--- config.mk ---
export PLATFORM = asap7
export DESIGN_NAME = us_burst_tx
export DESIGN_NICKNAME = d
export VERILOG_FILES = /design/src/rtl/us_tx_pkg.sv /design/src/rtl/us_pulse_gen.sv /design/src/rtl/us_burst_tx.sv
export SDC_FILE = /design/constraint.sdc
export NUM_CORES = 1
export LEC_CHECK = 0
export BUFFER_PORTS_ARGS = -buffer_cell BUFx2_ASAP7_75t_R
export CORE_ASPECT_RATIO = 0.9
export CORE_MARGIN = 1
export CORE_UTILIZATION = 65
export CORNER = WC
export CTS_CLUSTER_SIZE = 20
export DETAILED_ROUTE_END_ITERATION = 10
export HOLD_SLACK_MARGIN = 8.0
export PLACE_DENSITY_LB_ADDON = 0.15
export SKIP_CTS_REPAIR_TIMING = 1
export SLEW_MARGIN = 30
export SYNTH_ARGS = -nofsm -noshare
export SYNTH_HDL_FRONTEND = slang
export SYNTH_HIERARCHICAL = 1
export SYNTH_MINIMUM_KEEP_SIZE = 0
export SYNTH_SLANG_ARGS = --single-unit
--- constraint.sdc ---
# times in ps, capacitances in fF
create_clock -name clock -period 2960 [get_ports clock]
set_input_delay 444 -clock clock [delete_from_list [all_inputs] [get_ports clock]]
set_output_delay 444 -clock clock [all_outputs]
set_load 1 [all_outputs]
--- src/rtl/us_tx_pkg.sv ---
`default_nettype none
// ============================================================================
// Module  : us_tx_pkg
// Brief   : Shared state encoding and default widths for the ultrasonic
//           burst transmitter.
// Revision: 1.0 - initial release
// ============================================================================
package us_tx_pkg;

  // Default widths of the time base, half-period field and pulse-count field
  localparam int DEFAULT_TIME_W = 32;
  localparam int DEFAULT_HP_W   = 16;
  localparam int DEFAULT_NP_W   = 8;

  // Burst sequencer states
  typedef enum logic [2:0] {
    ST_IDLE = 3'd0,
    ST_WAIT = 3'd1,
    ST_HIGH = 3'd2,
    ST_LOW  = 3'd3,
    ST_DONE = 3'd4
  } tx_state_t;

endpackage : us_tx_pkg
`default_nettype wire

--- src/rtl/us_pulse_gen.sv ---
`default_nettype none
// ============================================================================
// Module  : us_pulse_gen
// Brief   : Carrier generator. On start, drives hp cycles high then hp cycles
//           low, repeated np times. A zero half-period is treated as one.
// Revision: 1.0 - initial release
// ============================================================================
module us_pulse_gen
  import us_tx_pkg::*;
#(
  parameter int HP_W = DEFAULT_HP_W,
  parameter int NP_W = DEFAULT_NP_W
) (
  input  logic            clock,
  input  logic            reset,
  input  logic            start,
  input  logic [HP_W-1:0] hp,
  input  logic [NP_W-1:0] np,
  input  logic            abort,
  output logic            out,
  output logic            phase_end,
  output logic            last
);

  logic            active;
  logic [HP_W-1:0] hp_eff;
  logic [HP_W-1:0] hp_lat;
  logic [HP_W-1:0] phase_cnt;
  logic [NP_W-1:0] period_cnt;

  assign hp_eff = (hp == '0) ? HP_W'(1) : hp;

  // phase_cnt counts down the cycles left in the current phase, so the final
  // cycle of any phase is where it reads one.
  assign phase_end = active && (phase_cnt == HP_W'(1));
  assign last      = phase_end && !out && (period_cnt == NP_W'(1));

  // Phase/period counting with the drive bit held in a register
  always_ff @(posedge clock) begin
    if (reset || abort) begin
      out        <= 1'b0;
      active     <= 1'b0;
      hp_lat     <= '0;
      phase_cnt  <= '0;
      period_cnt <= '0;
    end else if (start) begin
      hp_lat     <= hp_eff;
      phase_cnt  <= hp_eff;
      period_cnt <= np;
      out        <= (np != '0);
      active     <= (np != '0);
    end else if (active) begin
      if (phase_cnt == HP_W'(1)) begin
        if (out) begin
          out       <= 1'b0;
          phase_cnt <= hp_lat;
        end else if (period_cnt == NP_W'(1)) begin
          active     <= 1'b0;
          phase_cnt  <= '0;
          period_cnt <= '0;
        end else begin
          out        <= 1'b1;
          phase_cnt  <= hp_lat;
          period_cnt <= period_cnt - NP_W'(1);
        end
      end else begin
        phase_cnt <= phase_cnt - HP_W'(1);
      end
    end
  end

endmodule : us_pulse_gen
`default_nettype wire

--- src/rtl/us_burst_tx.sv ---
`default_nettype none
// ============================================================================
// Module  : us_burst_tx
// Brief   : Time-scheduled ultrasonic burst transmitter. A burst is armed
//           with a fire time against a wrapping time base, waits, stamps the
//           fire time and then drives a square-wave carrier.
// Revision: 1.0 - initial release
// ============================================================================
module us_burst_tx
  import us_tx_pkg::*;
#(
  parameter int TIME_W = DEFAULT_TIME_W,
  parameter int HP_W   = DEFAULT_HP_W,
  parameter int NP_W   = DEFAULT_NP_W
) (
  input  logic              clock,
  input  logic              reset,
  input  logic [TIME_W-1:0] time_cnt,
  input  logic              arm,
  input  logic [TIME_W-1:0] start_time,
  input  logic [HP_W-1:0]   half_period,
  input  logic [NP_W-1:0]   num_pulses,
  input  logic              abort,
  output logic              burst_out,
  output logic              busy,
  output logic [TIME_W-1:0] tx_time_stamp,
  output logic              tx_done,
  output logic              missed
);

  tx_state_t         state;
  logic [TIME_W-1:0] cfg_start;
  logic [HP_W-1:0]   cfg_hp;
  logic [NP_W-1:0]   cfg_np;

  logic [TIME_W-1:0] arm_diff;
  logic [TIME_W-1:0] wait_diff;
  logic              wait_due;
  logic              fire;
  logic              phase_end;
  logic              last;

  // Distances to the target are read as signed so a target ahead of a
  // wrapping time base still looks like the future.
  assign arm_diff  = start_time - time_cnt;
  assign wait_diff = cfg_start - time_cnt;
  assign wait_due  = wait_diff[TIME_W-1] || (wait_diff == '0);
  assign fire      = (state == ST_WAIT) && wait_due && !abort;

  us_pulse_gen #(
    .HP_W (HP_W),
    .NP_W (NP_W)
  ) u_pulse_gen (
    .clock     (clock),
    .reset     (reset),
    .start     (fire),
    .hp        (cfg_hp),
    .np        (cfg_np),
    .abort     (abort),
    .out       (burst_out),
    .phase_end (phase_end),
    .last      (last)
  );

  // Burst sequencer: scheduling, fire stamping and completion handshakes
  always_ff @(posedge clock) begin
    if (reset) begin
      state         <= ST_IDLE;
      busy          <= 1'b0;
      tx_done       <= 1'b0;
      missed        <= 1'b0;
      tx_time_stamp <= '0;
      cfg_start     <= '0;
      cfg_hp        <= '0;
      cfg_np        <= '0;
    end else begin
      tx_done <= 1'b0;
      missed  <= 1'b0;
      if (abort) begin
        state <= ST_IDLE;
        busy  <= 1'b0;
      end else begin
        case (state)
          ST_IDLE: begin
            if (arm && (num_pulses != '0)) begin
              if (arm_diff[TIME_W-1]) begin
                missed <= 1'b1;
              end else begin
                cfg_start <= start_time;
                cfg_hp    <= half_period;
                cfg_np    <= num_pulses;
                state     <= ST_WAIT;
                busy      <= 1'b1;
              end
            end
          end
          ST_WAIT: begin
            if (wait_due) begin
              tx_time_stamp <= time_cnt;
              state         <= ST_HIGH;
            end
          end
          ST_HIGH: begin
            if (phase_end) state <= ST_LOW;
          end
          ST_LOW: begin
            if (last) begin
              state   <= ST_DONE;
              tx_done <= 1'b1;
            end else if (phase_end) begin
              state <= ST_HIGH;
            end
          end
          ST_DONE: begin
            state <= ST_IDLE;
            busy  <= 1'b0;
          end
          default: begin
            state <= ST_IDLE;
            busy  <= 1'b0;
          end
        endcase
      end
    end
  end

endmodule : us_burst_tx
`default_nettype wire

==> impl_results.html, run 1 <==
<table>
<tr><th>Metric</th><th>Value</th></tr>
<tr><th colspan="2">Outcome</th></tr>
<tr><td>Outcome</td><td>completed</td></tr>
<tr><th colspan="2">Worst setup path</th></tr>
<tr><td>Number of buffers and inverters on the critical path</td><td>3</td></tr>
<tr><td>Crit path max-delay cell type</td><td>OR5x2_ASAP7_75t_R</td></tr>
<tr><td>Crit-path max cell delay</td><td>143 ps</td></tr>
<tr><td>Required time reported for the critical path endpoint</td><td>3053 ps</td></tr>
<tr><td>Startpoint kind of the worst setup timing path</td><td>input pin</td></tr>
<tr><td>Type of the worst setup path</td><td>input pin to flop</td></tr>
<tr><td>Sequence of cells on the critical path</td><td>BUFx2 -&gt; XOR2x2 -&gt; AND2x2 -&gt; AO32x1 -&gt; AND4x1 -&gt; OR3x1 -&gt; XNOR2x2 -&gt; AND5x2 -&gt; AND5x1 -&gt; AO21x2 -&gt; BUFx10 -&gt; NAND2x2 -&gt; INVx2 -&gt; OR2x2 -&gt; OR5x2 -&gt; OA211x2 -&gt; NOR2x1</td></tr>
<tr><td>Category of cells accounting for the largest share of critical-path delay</td><td>simple AND/OR/NAND/NOR gates</td></tr>
<tr><td>Critical Path Sink Type</td><td>flop</td></tr>
<tr><td>Maximum fanout along the worst path</td><td>33</td></tr>
<tr><td>Worst Path Arrival</td><td>1526 ps</td></tr>
<tr><td>Worst R2R Setup Slack</td><td>1759 ps</td></tr>
<tr><th colspan="2">Yosys</th></tr>
<tr><td>Top cell type by total area after synthesis</td><td>DFFHQNx1_ASAP7_75t_R</td></tr>
<tr><td>Predominant post-synthesis flop cell</td><td>DFFHQNx1_ASAP7_75t_R</td></tr>
<tr><td>Number of nets in the synthesized netlist</td><td>1363</td></tr>
<tr><td>Leading cell type by number of instances after synthesis</td><td>INVx1_ASAP7_75t_R</td></tr>
<tr><td>Top post-synthesis cells by area</td><td>DFFHQNx1_ASAP7_75t_R (26%), OA211x2_ASAP7_75t_R (9.6%), AO21x1_ASAP7_75t_R (6.0%), BUFx2_ASAP7_75t_R (5.5%), XNOR2x2_ASAP7_75t_R (5.1%)</td></tr>
<tr><td>Post-synthesis cell type count</td><td>46</td></tr>
<tr><td>Synthesized instance count</td><td>1271</td></tr>
<tr><td>Synthesized cell area</td><td>153.9 sq um</td></tr>
<tr><td>Average footprint of a synthesized cell</td><td>0.1211 sq um</td></tr>
<tr><td>#FFs+latches synth</td><td>136</td></tr>
<tr><td>Share of the yosys chip area belonging to registers</td><td>25.77%</td></tr>
<tr><td>Synth cell count leaders</td><td>INVx1_ASAP7_75t_R (138), DFFHQNx1_ASAP7_75t_R (136), OA211x2_ASAP7_75t_R (127)</td></tr>
<tr><td>Synthesis Warnings</td><td>33</td></tr>
<tr><td>Fraction of post-synthesis cell area in the top cell type by area</td><td>25.77%</td></tr>
<tr><td>Async set-or-reset flop fraction in the synthesized netlist</td><td>0%</td></tr>
<tr><th colspan="2">Die</th></tr>
<tr><td>Area of the core</td><td>231.0 sq um</td></tr>
<tr><td>I/O pin count</td><td>128</td></tr>
<tr><td>Number of placement rows</td><td>53</td></tr>
<tr><td>Height of the die</td><td>16.60 microns</td></tr>
<tr><td>Starting Density</td><td>66.59%</td></tr>
<tr><td>Die Wd</td><td>18.22 microns</td></tr>
<tr><td>Floorplan die area</td><td>302.3 sq um</td></tr>
<tr><th colspan="2">Route</th></tr>
<tr><td>M4 wirelength from detailed routing</td><td>366 microns</td></tr>
<tr><td>First-pass detailed-route iteration total</td><td>4</td></tr>
<tr><td>Vias per cell</td><td>8.224</td></tr>
<tr><td>Post-route M2 wirelength</td><td>1321 microns</td></tr>
<tr><td>Via count of the routed design</td><td>11.30k</td></tr>
<tr><td>Number of routed nets with antenna violations</td><td>0</td></tr>
<tr><td>Routed wire length on M3</td><td>1403 microns</td></tr>
<tr><td>Total DRC errors in the routed layout</td><td>0</td></tr>
<tr><td>Routed wirelength normalized by instance count</td><td>2.297 microns</td></tr>
<tr><td>Initial drt markers</td><td>261</td></tr>
<tr><td>Aggregate routed wire length</td><td>3156 microns</td></tr>
<tr><th colspan="2">STA</th></tr>
<tr><td>Final Hold Violating Endpoints</td><td>0</td></tr>
<tr><td>Crit path setup slack, layout</td><td>1528 ps</td></tr>
<tr><td>Worst hold margin</td><td>102.3 ps</td></tr>
<tr><td>Setup repair after global routing missed its margin</td><td>no</td></tr>
<tr><td>Final worst clock skew</td><td>11.67 ps</td></tr>
<tr><td>Peak Freq</td><td>0.6981 GHz</td></tr>
<tr><td>Total count of max-transition violations in the final report</td><td>0</td></tr>
<tr><td>Total negative setup slack</td><td>0 ps</td></tr>
<tr><td>Fin crit share</td><td>48.39%</td></tr>
<tr><td>Post-route minimum period</td><td>1432 ps</td></tr>
<tr><td>Actual transition at the worst max-transition pin</td><td>213.3 ps</td></tr>
<tr><td>Worst slew margin relative to its limit</td><td>33.36%</td></tr>
<tr><td>Setup-failing EPs final</td><td>0</td></tr>
<tr><th colspan="2">GRT</th></tr>
<tr><td>Overall track demand over capacity in global routing</td><td>12.32%</td></tr>
<tr><td>Wire length of the first global-routing pass</td><td>4918 microns</td></tr>
<tr><td>Pin count of the biggest net entering global routing</td><td>51</td></tr>
<tr><td>Remaining Overflow, GRT</td><td>0</td></tr>
<tr><td>Via count of the first global-routing pass</td><td>9860</td></tr>
<tr><th colspan="2">Clocking</th></tr>
<tr><td>H-Tree Depth</td><td>4</td></tr>
<tr><td>Clock-pin slew on the worst setup and hold paths</td><td>25 ps</td></tr>
<tr><td>Buffer type at the clock tree root</td><td>BUFx4_ASAP7_75t_R</td></tr>
<tr><td>Total CTS buffers</td><td>17</td></tr>
<tr><td>Clock tree from TritonCTS</td><td>built</td></tr>
<tr><td>Worst skew pair latency</td><td>128 ps</td></tr>
<tr><td>Clock buffer depth</td><td>2</td></tr>
<tr><td>Number of clock sinks</td><td>136</td></tr>
<tr><th colspan="2">Finish</th></tr>
<tr><td>Nets@finish</td><td>1347</td></tr>
<tr><td>Share of the core filled with cells in the final layout</td><td>68.91%</td></tr>
<tr><td>Fraction of layout instances using a drive strength above 1</td><td>43.22%</td></tr>
<tr><td>Total inserted antenna cells</td><td>0</td></tr>
<tr><td>Final cell count without fillers</td><td>1374</td></tr>
<tr><td>Area occupied by multi-input gates</td><td>91.74 sq um</td></tr>
<tr><td>Seq. cell area</td><td>39.66 sq um</td></tr>
<tr><td>Filler Cells Inserted</td><td>1241</td></tr>
<tr><td>Area added between synthesis and finish</td><td>3.478%</td></tr>
<tr><th colspan="2">Placed design</th></tr>
<tr><td>RePlAce Congestion</td><td>0.5943</td></tr>
<tr><td>DP Cell Count</td><td>1330</td></tr>
<tr><td>Count of input and output buffers</td><td>127</td></tr>
<tr><td>Hpwl dp</td><td>2316 microns</td></tr>
<tr><td>Worst setup slack before clock tree synthesis</td><td>1338 ps</td></tr>
<tr><th colspan="2">Power</th></tr>
<tr><td>IR drop worst, VDD</td><td>0.5975 mV</td></tr>
<tr><td>Areal power density over the cells</td><td>828.6 nW/um^2</td></tr>
<tr><td>Leakage power figure</td><td>2087 nW</td></tr>
<tr><th colspan="2">Hold path</th></tr>
<tr><td>Worst min-delay path category</td><td>flop to flop</td></tr>
<tr><th colspan="2">Flow run</th></tr>
<tr><td>Maxcap violations</td><td>0</td></tr>
</table>
[metrics by stage]
stage,total power [W],cell area [sq um]
final,0.0001319,159.2
after global routing,0.0001351,159.2
after CTS,0.0001308,157.3
after detailed placement,0.00008557,150.6
after global placement,0.00008518,150.3
after floorplan,0.00008358,153.9
[worst register-to-register path, stage delays in order, from the launching register on]
cell,delay [ps]
DFFHQNx1_ASAP7_75t_R,136
XNOR2x2_ASAP7_75t_R,76
OR4x1_ASAP7_75t_R,61
AOI221x1_ASAP7_75t_R,53
OA21x2_ASAP7_75t_R,60
AO21x1_ASAP7_75t_R,37
AO21x1_ASAP7_75t_R,42
MAJx2_ASAP7_75t_R,41
XNOR2x2_ASAP7_75t_R,53
AO21x2_ASAP7_75t_R,61
BUFx10_ASAP7_75t_R,54
NAND2x2_ASAP7_75t_R,95
INVx2_ASAP7_75t_R,100
OR2x2_ASAP7_75t_R,70
OR5x2_ASAP7_75t_R,143
OA211x2_ASAP7_75t_R,78
NOR2x1_ASAP7_75t_R,16
[flip-flops by register name, indices dropped and copies added, names as in the netlist]
name,cells
cfg_start,32
tx_time_stamp,32
cfg_hp,16
u_pulse_gen/hp_lat,16
u_pulse_gen/phase_cnt,16
cfg_np,8
u_pulse_gen/period_cnt,8
state,3
busy,1
missed,1
tx_done,1
u_pulse_gen/active,1
u_pulse_gen/out,1
[path summary, 6_finish.rpt]
path / from / endpoint / cells past startpoint
worst min register to register: u_pulse_gen/hp_lat[8] / u_pulse_gen/hp_lat[8] / 2
worst max-delay path: time_cnt[5] / u_pulse_gen/phase_cnt[13] / 17
worst max register to register: cfg_start[6] / u_pulse_gen/phase_cnt[13] / 16
worst min-delay path: u_pulse_gen/hp_lat[8] / u_pulse_gen/hp_lat[8] / 2
[per-layer routing]
layer  GRT usage, %  part of all wire, %  up-vias
M1                -                    -     4357
M2            33.11                   42     6098
M3            22.13                   44      772
M4            2.938                   12       73
M5            2.397                  2.1        0
M6                0                    0        0
M7                0                    0        -
[where the power goes]
| group | internal [W] | total [W] | switching [W] |
|---|---|---|---|
| Combinational | 0.0000182 | 0.0000369 | 0.0000170 |
| Sequential | 0.0000462 | 0.0000486 | 0.00000202 |
| Clock | 0.0000251 | 0.0000465 | 0.0000213 |
[cells by family after synthesis]
logic type	after synthesis	synth area share, %
AOI/OAI and AO/OA	377	28.15
xor gates and xnor gates	86	8.983
adders and majority gates	19	1.620
buffers and inverters	320	14.61
DFF	136	25.77
and+or+nand+nor	333	20.86
[cells in the final DEF (no fill, tap or decap), types with 14 or more instances in the layout]
| master | count |
|---|---|
| DFFHQNx1_ASAP7_75t_R | 136 |
| INVx1_ASAP7_75t_R | 135 |
| BUFx2_ASAP7_75t_R | 132 |
| OA211x2_ASAP7_75t_R | 127 |
| AO21x1_ASAP7_75t_R | 104 |
| NAND2x1_ASAP7_75t_R | 63 |
| NOR2x1_ASAP7_75t_R | 58 |
| XNOR2x2_ASAP7_75t_R | 49 |
| OA21x2_ASAP7_75t_R | 43 |
| AND2x2_ASAP7_75t_R | 42 |
| XOR2x2_ASAP7_75t_R | 35 |
| AND3x1_ASAP7_75t_R | 34 |
| AND4x1_ASAP7_75t_R | 32 |
| OR3x1_ASAP7_75t_R | 26 |
| OR4x1_ASAP7_75t_R | 22 |
| BUFx10_ASAP7_75t_R | 20 |
| MAJx2_ASAP7_75t_R | 19 |
| AOI21x1_ASAP7_75t_R | 17 |
| AND5x1_ASAP7_75t_R | 17 |
| OR2x2_ASAP7_75t_R | 14 |
[area by class of cell]
class	count	share of cell area (%)
multi-input combinational	815	57.62
tap	106	1.941
clock inverter	13	1.703
inverter	138	3.819
sequential	136	24.91
timing repair buffer	147	7.491
clock buffer	19	2.518
Power figures use the tool's default switching activity.
==> run 2, diff against run 1 <==
CORE_UTILIZATION = 60   (was 65)
clock period = 1450 ps   (was 2960 ps; I/O delays follow)
==> run 2 against run 1 <==
Compared with the run above:
- combinational power rose by 99%
- die area rose by 7.4%
- via count rose by 0.53%
- critical path type unchanged
- register-to-register slack got worse by 1400 ps
- setup slack got worse by 1100 ps
- global-route usage fell by 0.81 points
- total power rose by 99%
- highest routed layer unchanged
- sequential share of layout area rose by 0.20 points
- final cell count rose by 0.15%
- first-iteration DRC count rose by 25%
- cell area fell by 0.78%
- clock skew fell by 2.8 ps
==> impl_results.html, run 2 (same netlist as run 1, synthesis figures left out) <==
<table>
<tr><th>Metric</th><th>Value</th></tr>
<tr><th colspan="2">Outcome</th></tr>
<tr><td>Outcome</td><td>completed</td></tr>
<tr><th colspan="2">Finish</th></tr>
<tr><td>Commonest cells after routing, fill and taps aside</td><td>DFFHQNx1_ASAP7_75t_R (136), INVx1_ASAP7_75t_R (135), BUFx2_ASAP7_75t_R (134)</td></tr>
<tr><td>Most common cell after layout, fill and taps aside</td><td>DFFHQNx1_ASAP7_75t_R</td></tr>
<tr><td>Registers with the most flip-flops</td><td>cfg_start x32, tx_time_stamp x32</td></tr>
<tr><td>Final cell count without fillers</td><td>1376 (+0.15%)</td></tr>
<tr><td>Area occupied by multi-input gates</td><td>91.74 sq um (unchanged)</td></tr>
<tr><td>Area added between synthesis and finish</td><td>2.672%</td></tr>
<tr><td>Filler Cells Inserted</td><td>1412 (+14%)</td></tr>
<tr><td>Seq. cell area</td><td>39.66 sq um (unchanged)</td></tr>
<tr><td>Fraction of layout instances using a drive strength above 1</td><td>43.13% (-0.090 points)</td></tr>
<tr><td>Nets@finish</td><td>1345 (-0.15%)</td></tr>
<tr><td>Total inserted antenna cells</td><td>0 (unchanged)</td></tr>
<tr><th colspan="2">Worst setup path</th></tr>
<tr><td>Startpoint kind of the worst setup timing path</td><td>input pin</td></tr>
<tr><td>Required time reported for the critical path endpoint</td><td>1558 ps (-1495 ps)</td></tr>
<tr><td>Type of the worst setup path</td><td>input pin to flop</td></tr>
<tr><td>Crit path max-delay cell type</td><td>INVx2_ASAP7_75t_R</td></tr>
<tr><td>Sequence of cells on the critical path</td><td>BUFx2 -&gt; XOR2x2 -&gt; AND2x2 -&gt; AO32x1 -&gt; AND4x1 -&gt; OR3x1 -&gt; OA33x2 -&gt; AND5x1 -&gt; AND5x1 -&gt; AO21x2 -&gt; NAND2x2 -&gt; INVx2 -&gt; INVx2 -&gt; OA211x2 -&gt; AO21x1 -&gt; OA21x2</td></tr>
<tr><td>Category of cells accounting for the largest share of critical-path delay</td><td>compound AO/OA/AOI/OAI gates</td></tr>
<tr><td>Worst Path Arrival</td><td>1166 ps (-360 ps)</td></tr>
<tr><td>Crit-path max cell delay</td><td>129 ps (-14 ps)</td></tr>
<tr><td>Maximum fanout along the worst path</td><td>33 (unchanged)</td></tr>
<tr><td>Number of buffers and inverters on the critical path</td><td>3 (unchanged)</td></tr>
<tr><td>Critical Path Sink Type</td><td>flop</td></tr>
<tr><th colspan="2">Hold path</th></tr>
<tr><td>Worst min-delay path category</td><td>flop to flop</td></tr>
<tr><th colspan="2">Die</th></tr>
<tr><td>Starting Density</td><td>61.50% (-5.1 points)</td></tr>
<tr><td>I/O pin count</td><td>128 (unchanged)</td></tr>
<tr><td>Die Wd</td><td>18.88 microns (+3.6%)</td></tr>
<tr><td>Area of the core</td><td>250.2 sq um (+8.3%)</td></tr>
<tr><td>Height of the die</td><td>17.19 microns (+3.6%)</td></tr>
<tr><td>Number of placement rows</td><td>55 (+3.8%)</td></tr>
<tr><td>Floorplan die area</td><td>324.5 sq um (+7.4%)</td></tr>
<tr><th colspan="2">Route</th></tr>
<tr><td>Vias per cell</td><td>8.256 (+0.38%)</td></tr>
<tr><td>M4 wirelength from detailed routing</td><td>344 microns (-6.0%)</td></tr>
<tr><td>Aggregate routed wire length</td><td>3152 microns (-0.13%)</td></tr>
<tr><td>Number of routed nets with antenna violations</td><td>0 (unchanged)</td></tr>
<tr><td>Post-route M2 wirelength</td><td>1375 microns (+4.1%)</td></tr>
<tr><td>Routed wire length on M3</td><td>1364 microns (-2.8%)</td></tr>
<tr><td>First-pass detailed-route iteration total</td><td>4 (unchanged)</td></tr>
<tr><td>Initial drt markers</td><td>326 (+25%)</td></tr>
<tr><td>Via count of the routed design</td><td>11.36k (+0.53%)</td></tr>
<tr><td>Routed wirelength normalized by instance count</td><td>2.291 microns (-0.27%)</td></tr>
<tr><td>Total DRC errors in the routed layout</td><td>0 (unchanged)</td></tr>
<tr><th colspan="2">STA</th></tr>
<tr><td>Final Hold Violating Endpoints</td><td>0 (unchanged)</td></tr>
<tr><td>Crit path setup slack, layout</td><td>392.3 ps (-1135 ps)</td></tr>
<tr><td>Setup repair after global routing missed its margin</td><td>no</td></tr>
<tr><td>Setup-failing EPs final</td><td>0 (unchanged)</td></tr>
<tr><td>Total count of max-transition violations in the final report</td><td>0 (unchanged)</td></tr>
<tr><td>Final worst clock skew</td><td>8.917 ps (-2.751 ps)</td></tr>
<tr><td>Actual transition at the worst max-transition pin</td><td>208.7 ps (-4.530 ps)</td></tr>
<tr><td>Post-route minimum period</td><td>1058 ps</td></tr>
<tr><td>Total negative setup slack</td><td>0 ps (unchanged)</td></tr>
<tr><td>Fin crit share</td><td>72.95%</td></tr>
<tr><td>Worst slew margin relative to its limit</td><td>34.77% (+1.4 points)</td></tr>
<tr><td>Worst hold margin</td><td>103.5 ps (+1.142 ps)</td></tr>
<tr><td>Peak Freq</td><td>0.9454 GHz</td></tr>
<tr><th colspan="2">Placed design</th></tr>
<tr><td>RePlAce Congestion</td><td>0.5752 (-3.2%)</td></tr>
<tr><td>DP Cell Count</td><td>1336 (+0.45%)</td></tr>
<tr><td>Count of input and output buffers</td><td>127 (unchanged)</td></tr>
<tr><td>Hpwl dp</td><td>2297 microns (-0.80%)</td></tr>
<tr><td>Worst setup slack before clock tree synthesis</td><td>267.2 ps (-1071 ps)</td></tr>
<tr><th colspan="2">Clocking</th></tr>
<tr><td>Total CTS buffers</td><td>17 (unchanged)</td></tr>
<tr><td>Number of clock sinks</td><td>136 (unchanged)</td></tr>
<tr><td>Buffer type at the clock tree root</td><td>BUFx4_ASAP7_75t_R</td></tr>
<tr><td>Clock tree from TritonCTS</td><td>built</td></tr>
<tr><td>Clock-pin slew on the worst setup and hold paths</td><td>24 ps (about the same)</td></tr>
<tr><td>Worst skew pair latency</td><td>125 ps (-3 ps)</td></tr>
<tr><td>H-Tree Depth</td><td>4 (unchanged)</td></tr>
<tr><td>Clock buffer depth</td><td>2 (unchanged)</td></tr>
<tr><th colspan="2">Power</th></tr>
<tr><td>Leakage power figure</td><td>2067 nW (-0.97%)</td></tr>
<tr><td>IR drop worst, VDD</td><td>0.6536 mV (+9.4%)</td></tr>
<tr><td>Areal power density over the cells</td><td>1664 nW/um^2 (+100%)</td></tr>
<tr><td>Overall power after layout</td><td>0.0002628 W (+99%)</td></tr>
<tr><th colspan="2">GRT</th></tr>
<tr><td>Pin count of the biggest net entering global routing</td><td>50 (-2.0%)</td></tr>
<tr><td>Remaining Overflow, GRT</td><td>0 (unchanged)</td></tr>
<tr><td>Via count of the first global-routing pass</td><td>9909 (+0.50%)</td></tr>
<tr><td>Wire length of the first global-routing pass</td><td>4936 microns (+0.37%)</td></tr>
<tr><td>Overall track demand over capacity in global routing</td><td>11.51% (-0.81 points)</td></tr>
<tr><th colspan="2">Flow run</th></tr>
<tr><td>Maxcap violations</td><td>0 (unchanged)</td></tr>
</table>
## run 2: cell types whose count changed in the layout (fill, tap and decap cells not counted), sizes merged
| cell | before | now |
|---|---|---|
| CKINVDC | 6 | 2 |
| BUF | 166 | 167 |
| INV | 145 | 146 |
## run 2: metal layers
metal  vias up  track usage (%)  part of all wire (%)
M7           -                0                     0
M3         765            20.58                    43
M1        4355                -                     -
M4          81            2.952                    11
M5           0            2.059                   2.2
M6           0                0                     0
M2        6159            30.77                    44
## run 2: worst register-to-register path: stages, from the launching register on
cell	delay, ps
DFFHQNx1_ASAP7_75t_R	137
XNOR2x2_ASAP7_75t_R	76
OR4x1_ASAP7_75t_R	61
AOI221x1_ASAP7_75t_R	54
OA211x2_ASAP7_75t_R	60
AO21x1_ASAP7_75t_R	25
AND5x1_ASAP7_75t_R	53
AND5x1_ASAP7_75t_R	55
AND5x1_ASAP7_75t_R	61
AO21x2_ASAP7_75t_R	39
NAND2x2_ASAP7_75t_R	16
INVx2_ASAP7_75t_R	86
INVx2_ASAP7_75t_R	132
OA211x2_ASAP7_75t_R	109
AO21x1_ASAP7_75t_R	35
OA21x2_ASAP7_75t_R	36
## run 2: worst paths after layout
kind	startpoint	endpoint	slack, ps	depth (start not counted)
worst max-delay path	time_cnt[5]	u_pulse_gen/phase_cnt[1]	392	16
worst min-delay path	u_pulse_gen/hp_lat[13]	u_pulse_gen/phase_cnt[13]	103	2
worst max register to register	cfg_start[6]	u_pulse_gen/phase_cnt[1]	406	15
worst min register to register	u_pulse_gen/hp_lat[13]	u_pulse_gen/phase_cnt[13]	103	2
## run 2: cell type report
class | instances | area share, %
clock buffer | 22 | 2.732
clock inverter | 10 | 0.8768
inverter | 138 | 3.849
multi-input combinational | 815 | 58.07
sequential | 136 | 25.10
tap | 110 | 2.030
timing repair buffer | 145 | 7.337
## run 2: metrics by stage
step                      area (sq um)  util (%)
after global routing             158.0     63.14
after CTS                        156.6     62.60
after global placement           150.6     60.19
after floorplan                  153.9         -
final                            158.0     63.14
after detailed placement         150.9     60.33
## run 2: where the power goes
| group | leakage, nW | internal [W] | switching, W | total [W] |
|---|---|---|---|---|
| Clock | 105 | 0.0000514 | 0.0000390 | 0.0000904 |
| Sequential | 350 | 0.0000944 | 0.00000414 | 0.0000989 |
| Combinational | 1610 | 0.0000372 | 0.0000346 | 0.0000734 |
| Total | 2070 | 0.000183 | 0.0000777 | 0.000263 |
==> run 3, diff against run 2 <==
clock period = 1040 ps   (was 1450 ps; I/O delays follow)
==> run 3 against run 2 <==
Compared with the run above:
- largest cell class unchanged
- total power increased by 40%
- cell area shrank 0.38%
- clock skew rose by 1.5 ps
==> impl_results.html, run 3 (same netlist as run 1, synthesis figures left out) <==
<table>
<tr><th>Metric</th><th>Value</th></tr>
<tr><th colspan="2">Outcome</th></tr>
<tr><td>Outcome</td><td>completed</td></tr>
<tr><th colspan="2">STA</th></tr>
<tr><td>Actual transition at the worst max-transition pin</td><td>212.3 ps (+3.603 ps)</td></tr>
<tr><td>Post-route minimum period</td><td>948.9 ps</td></tr>
<tr><td>Setup repair after global routing missed its margin</td><td>no</td></tr>
<tr><td>Crit path setup slack, layout</td><td>91.06 ps (-301.2 ps)</td></tr>
<tr><td>Fin crit share</td><td>91.24%</td></tr>
<tr><td>Worst slew margin relative to its limit</td><td>33.65% (-1.1 points)</td></tr>
<tr><td>Peak Freq</td><td>1.054 GHz</td></tr>
<tr><td>Total negative setup slack</td><td>0 ps (unchanged)</td></tr>
<tr><td>Final Hold Violating Endpoints</td><td>0 (unchanged)</td></tr>
<tr><td>Total count of max-transition violations in the final report</td><td>0 (unchanged)</td></tr>
<tr><td>Setup-failing EPs final</td><td>0 (unchanged)</td></tr>
<tr><td>Final worst clock skew</td><td>10.45 ps (+1.533 ps)</td></tr>
<tr><th colspan="2">Die</th></tr>
<tr><td>Starting Density</td><td>61.50% (unchanged)</td></tr>
<tr><td>Height of the die</td><td>17.19 microns (unchanged)</td></tr>
<tr><td>Die Wd</td><td>18.88 microns (unchanged)</td></tr>
<tr><td>Number of placement rows</td><td>55 (unchanged)</td></tr>
<tr><td>Area of the core</td><td>250.2 sq um (unchanged)</td></tr>
<tr><td>Floorplan die area</td><td>324.5 sq um (unchanged)</td></tr>
<tr><td>I/O pin count</td><td>128 (unchanged)</td></tr>
<tr><th colspan="2">Clocking</th></tr>
<tr><td>Clock tree from TritonCTS</td><td>built</td></tr>
<tr><td>Buffer type at the clock tree root</td><td>BUFx4_ASAP7_75t_R</td></tr>
<tr><td>Total CTS buffers</td><td>17 (unchanged)</td></tr>
<tr><td>Number of clock sinks</td><td>136 (unchanged)</td></tr>
<tr><td>Clock-pin slew on the worst setup and hold paths</td><td>25 ps (about the same)</td></tr>
<tr><td>Worst skew pair latency</td><td>128 ps (+3 ps)</td></tr>
<tr><td>H-Tree Depth</td><td>4 (unchanged)</td></tr>
<tr><td>Clock buffer depth</td><td>2 (unchanged)</td></tr>
<tr><th colspan="2">Power</th></tr>
<tr><td>IR drop worst, VDD</td><td>1.013 mV (+55%)</td></tr>
<tr><td>Leakage power figure</td><td>2049 nW (-0.85%)</td></tr>
<tr><td>Areal power density over the cells</td><td>2345 nW/um^2 (+41%)</td></tr>
<tr><th colspan="2">Route</th></tr>
<tr><td>Initial drt markers</td><td>342 (+4.9%)</td></tr>
<tr><td>M4 wirelength from detailed routing</td><td>340 microns (-1.2%)</td></tr>
<tr><td>Via count of the routed design</td><td>11.32k (-0.32%)</td></tr>
<tr><td>Aggregate routed wire length</td><td>3217 microns (+2.1%)</td></tr>
<tr><td>Vias per cell</td><td>8.236 (-0.24%)</td></tr>
<tr><td>Routed wirelength normalized by instance count</td><td>2.340 microns (+2.1%)</td></tr>
<tr><td>Total DRC errors in the routed layout</td><td>0 (unchanged)</td></tr>
<tr><td>Number of routed nets with antenna violations</td><td>0 (unchanged)</td></tr>
<tr><td>First-pass detailed-route iteration total</td><td>4 (unchanged)</td></tr>
<tr><td>Routed wire length on M3</td><td>1408 microns (+3.2%)</td></tr>
<tr><td>Post-route M2 wirelength</td><td>1388 microns (+0.95%)</td></tr>
<tr><th colspan="2">Hold path</th></tr>
<tr><td>Worst min-delay path category</td><td>input pin to flop</td></tr>
<tr><td>Cell count of the worst hold path</td><td>2 (unchanged)</td></tr>
<tr><td>Min-Delay Startpoint</td><td>half_period[9]</td></tr>
<tr><td>WHS Endpoint</td><td>cfg_hp[9]</td></tr>
<tr><th colspan="2">Worst setup path</th></tr>
<tr><td>Cell depth of the worst flop-to-flop path</td><td>17 (+2)</td></tr>
<tr><td>Type of the worst setup path</td><td>flop to flop</td></tr>
<tr><td>Startpoint kind of the worst setup timing path</td><td>flop</td></tr>
<tr><td>Worst Path Arrival</td><td>1050 ps (-116 ps)</td></tr>
<tr><td>Critical Path Sink Type</td><td>flop</td></tr>
<tr><td>Worst reg2reg startpoint</td><td>cfg_start[6]</td></tr>
<tr><td>Worst r2r dst</td><td>u_pulse_gen/phase_cnt[13]</td></tr>
<tr><td>Required time reported for the critical path endpoint</td><td>1141 ps (-418 ps)</td></tr>
<tr><td>Worst R2R Setup Slack</td><td>91 ps (-315 ps)</td></tr>
<tr><td>Maximum fanout along the worst path</td><td>30 (-9.1%)</td></tr>
<tr><th colspan="2">Finish</th></tr>
<tr><td>Area added between synthesis and finish</td><td>2.284%</td></tr>
<tr><td>Post-route cell area</td><td>157.4 sq um (-0.38%)</td></tr>
<tr><td>Seq. cell area</td><td>39.66 sq um (unchanged)</td></tr>
<tr><td>Total inserted antenna cells</td><td>0 (unchanged)</td></tr>
<tr><td>Final cell count without fillers</td><td>1375 (-0.073%)</td></tr>
<tr><td>Filler Cells Inserted</td><td>1396 (-1.1%)</td></tr>
<tr><td>Most common cell after layout, fill and taps aside</td><td>BUFx2_ASAP7_75t_R</td></tr>
<tr><td>Area occupied by multi-input gates</td><td>91.74 sq um (unchanged)</td></tr>
<tr><td>Commonest cells after routing, fill and taps aside</td><td>BUFx2_ASAP7_75t_R (140), DFFHQNx1_ASAP7_75t_R (136), INVx1_ASAP7_75t_R (135)</td></tr>
<tr><td>Fraction of layout instances using a drive strength above 1</td><td>43.08% (-0.045 points)</td></tr>
<tr><td>Registers with the most flip-flops</td><td>cfg_start x32, tx_time_stamp x32</td></tr>
<tr><td>Nets@finish</td><td>1344 (-0.074%)</td></tr>
<tr><th colspan="2">GRT</th></tr>
<tr><td>Via count of the first global-routing pass</td><td>10.11k (+2.0%)</td></tr>
<tr><td>Pin count of the biggest net entering global routing</td><td>57 (+14%)</td></tr>
<tr><td>Overall track demand over capacity in global routing</td><td>11.87% (+0.36 points)</td></tr>
<tr><td>Wire length of the first global-routing pass</td><td>5088 microns (+3.1%)</td></tr>
<tr><td>Remaining Overflow, GRT</td><td>0 (unchanged)</td></tr>
<tr><th colspan="2">Placed design</th></tr>
<tr><td>RePlAce Congestion</td><td>0.5849 (+1.7%)</td></tr>
<tr><td>Worst setup slack before clock tree synthesis</td><td>30.52 ps (-236.6 ps)</td></tr>
<tr><td>Count of input and output buffers</td><td>127 (unchanged)</td></tr>
<tr><td>Placement-stage cell area</td><td>151.2 sq um (+0.15%)</td></tr>
<tr><td>DP Cell Count</td><td>1341 (+0.37%)</td></tr>
<tr><td>Hpwl dp</td><td>2354 microns (+2.5%)</td></tr>
<tr><th colspan="2">Flow run</th></tr>
<tr><td>Maxcap violations</td><td>0 (unchanged)</td></tr>
</table>
[run 3: cell types whose count changed in the layout (fill, tap and decap cells not counted), moves of 2 or more]
cell / delta
BUFx10_ASAP7_75t_R: -3
BUFx2_ASAP7_75t_R: +6
BUFx6f_ASAP7_75t_R: -3
INVx5_ASAP7_75t_R: -2
INVx6_ASAP7_75t_R: +2
[run 3: cell type report]
| cell class | count | share of cell area, % |
|---|---|---|
| Multi-Input combinational cell | 815 | 58.29 |
| Sequential cell | 136 | 25.20 |
| Timing Repair Buffer | 144 | 6.828 |
| Inverter | 138 | 3.873 |
| Clock buffer | 24 | 2.946 |
| Tap cell | 110 | 2.038 |
| Clock inverter | 8 | 0.8245 |
[run 3: stage by stage]
stage	total power (W)	hold slack, ps	util, %
floorplan	0.0002338	96.19	-
global placement	0.0002401	100.5	60.41
detailed placement	0.0002405	103.0	60.41
CTS	0.0003691	75.68	62.79
global route	0.0003786	70.00	62.90
finish	0.0003690	77.35	62.90
[run 3: layer usage]
| layer | global-route usage (%) | up-vias | share of wire [%] |
|---|---|---|---|
| M1 | - | 4352 | - |
| M2 | 30.81 | 6161 | 43 |
| M3 | 21.47 | 732 | 44 |
| M4 | 3.108 | 79 | 11 |
| M5 | 2.749 | 0 | 2.5 |
| M6 | 0 | 0 | 0 |
| M7 | 0 | - | 0 |
[run 3: worst max-delay path, stage by stage, from the launching register on]
cell and delay, ps:
DFFHQNx1_ASAP7_75t_R 136, XNOR2x2_ASAP7_75t_R 75, OR4x1_ASAP7_75t_R 63, AOI221x1_ASAP7_75t_R 55, OA21x2_ASAP7_75t_R 60, AO21x1_ASAP7_75t_R 34, AO21x1_ASAP7_75t_R 39, MAJx2_ASAP7_75t_R 40
XNOR2x2_ASAP7_75t_R 52, AO21x2_ASAP7_75t_R 45, NAND2x2_ASAP7_75t_R 23, INVx2_ASAP7_75t_R 15, BUFx6f_ASAP7_75t_R 43, NOR2x1_ASAP7_75t_R 65, AND3x1_ASAP7_75t_R 63, AOI221x1_ASAP7_75t_R 24
OA211x2_ASAP7_75t_R 67, NOR2x1_ASAP7_75t_R 16
[run 3: worst max path at each step]
stage | to | start | slack, ps | depth (start not counted)
floorplan | u_pulse_gen/phase_cnt[1] | time_cnt[3] | 4 | 19
global placement | u_pulse_gen/phase_cnt[8] | time_cnt[5] | 35 | 16
detailed placement | u_pulse_gen/phase_cnt[11] | time_cnt[5] | 31 | 18
CTS | u_pulse_gen/phase_cnt[13] | cfg_start[6] | 102 | 15
global route | u_pulse_gen/phase_cnt[12] | cfg_start[6] | 67 | 17
finish | u_pulse_gen/phase_cnt[13] | cfg_start[6] | 91 | 17
[run 3: where the power goes]
group	total, W	switching, W	internal [W]
Sequential	0.000138	0.00000580	0.000132
Clock	0.000131	0.0000554	0.0000759
Combinational	0.0000998	0.0000483	0.0000499
Total	0.000369	0.000109	0.000257
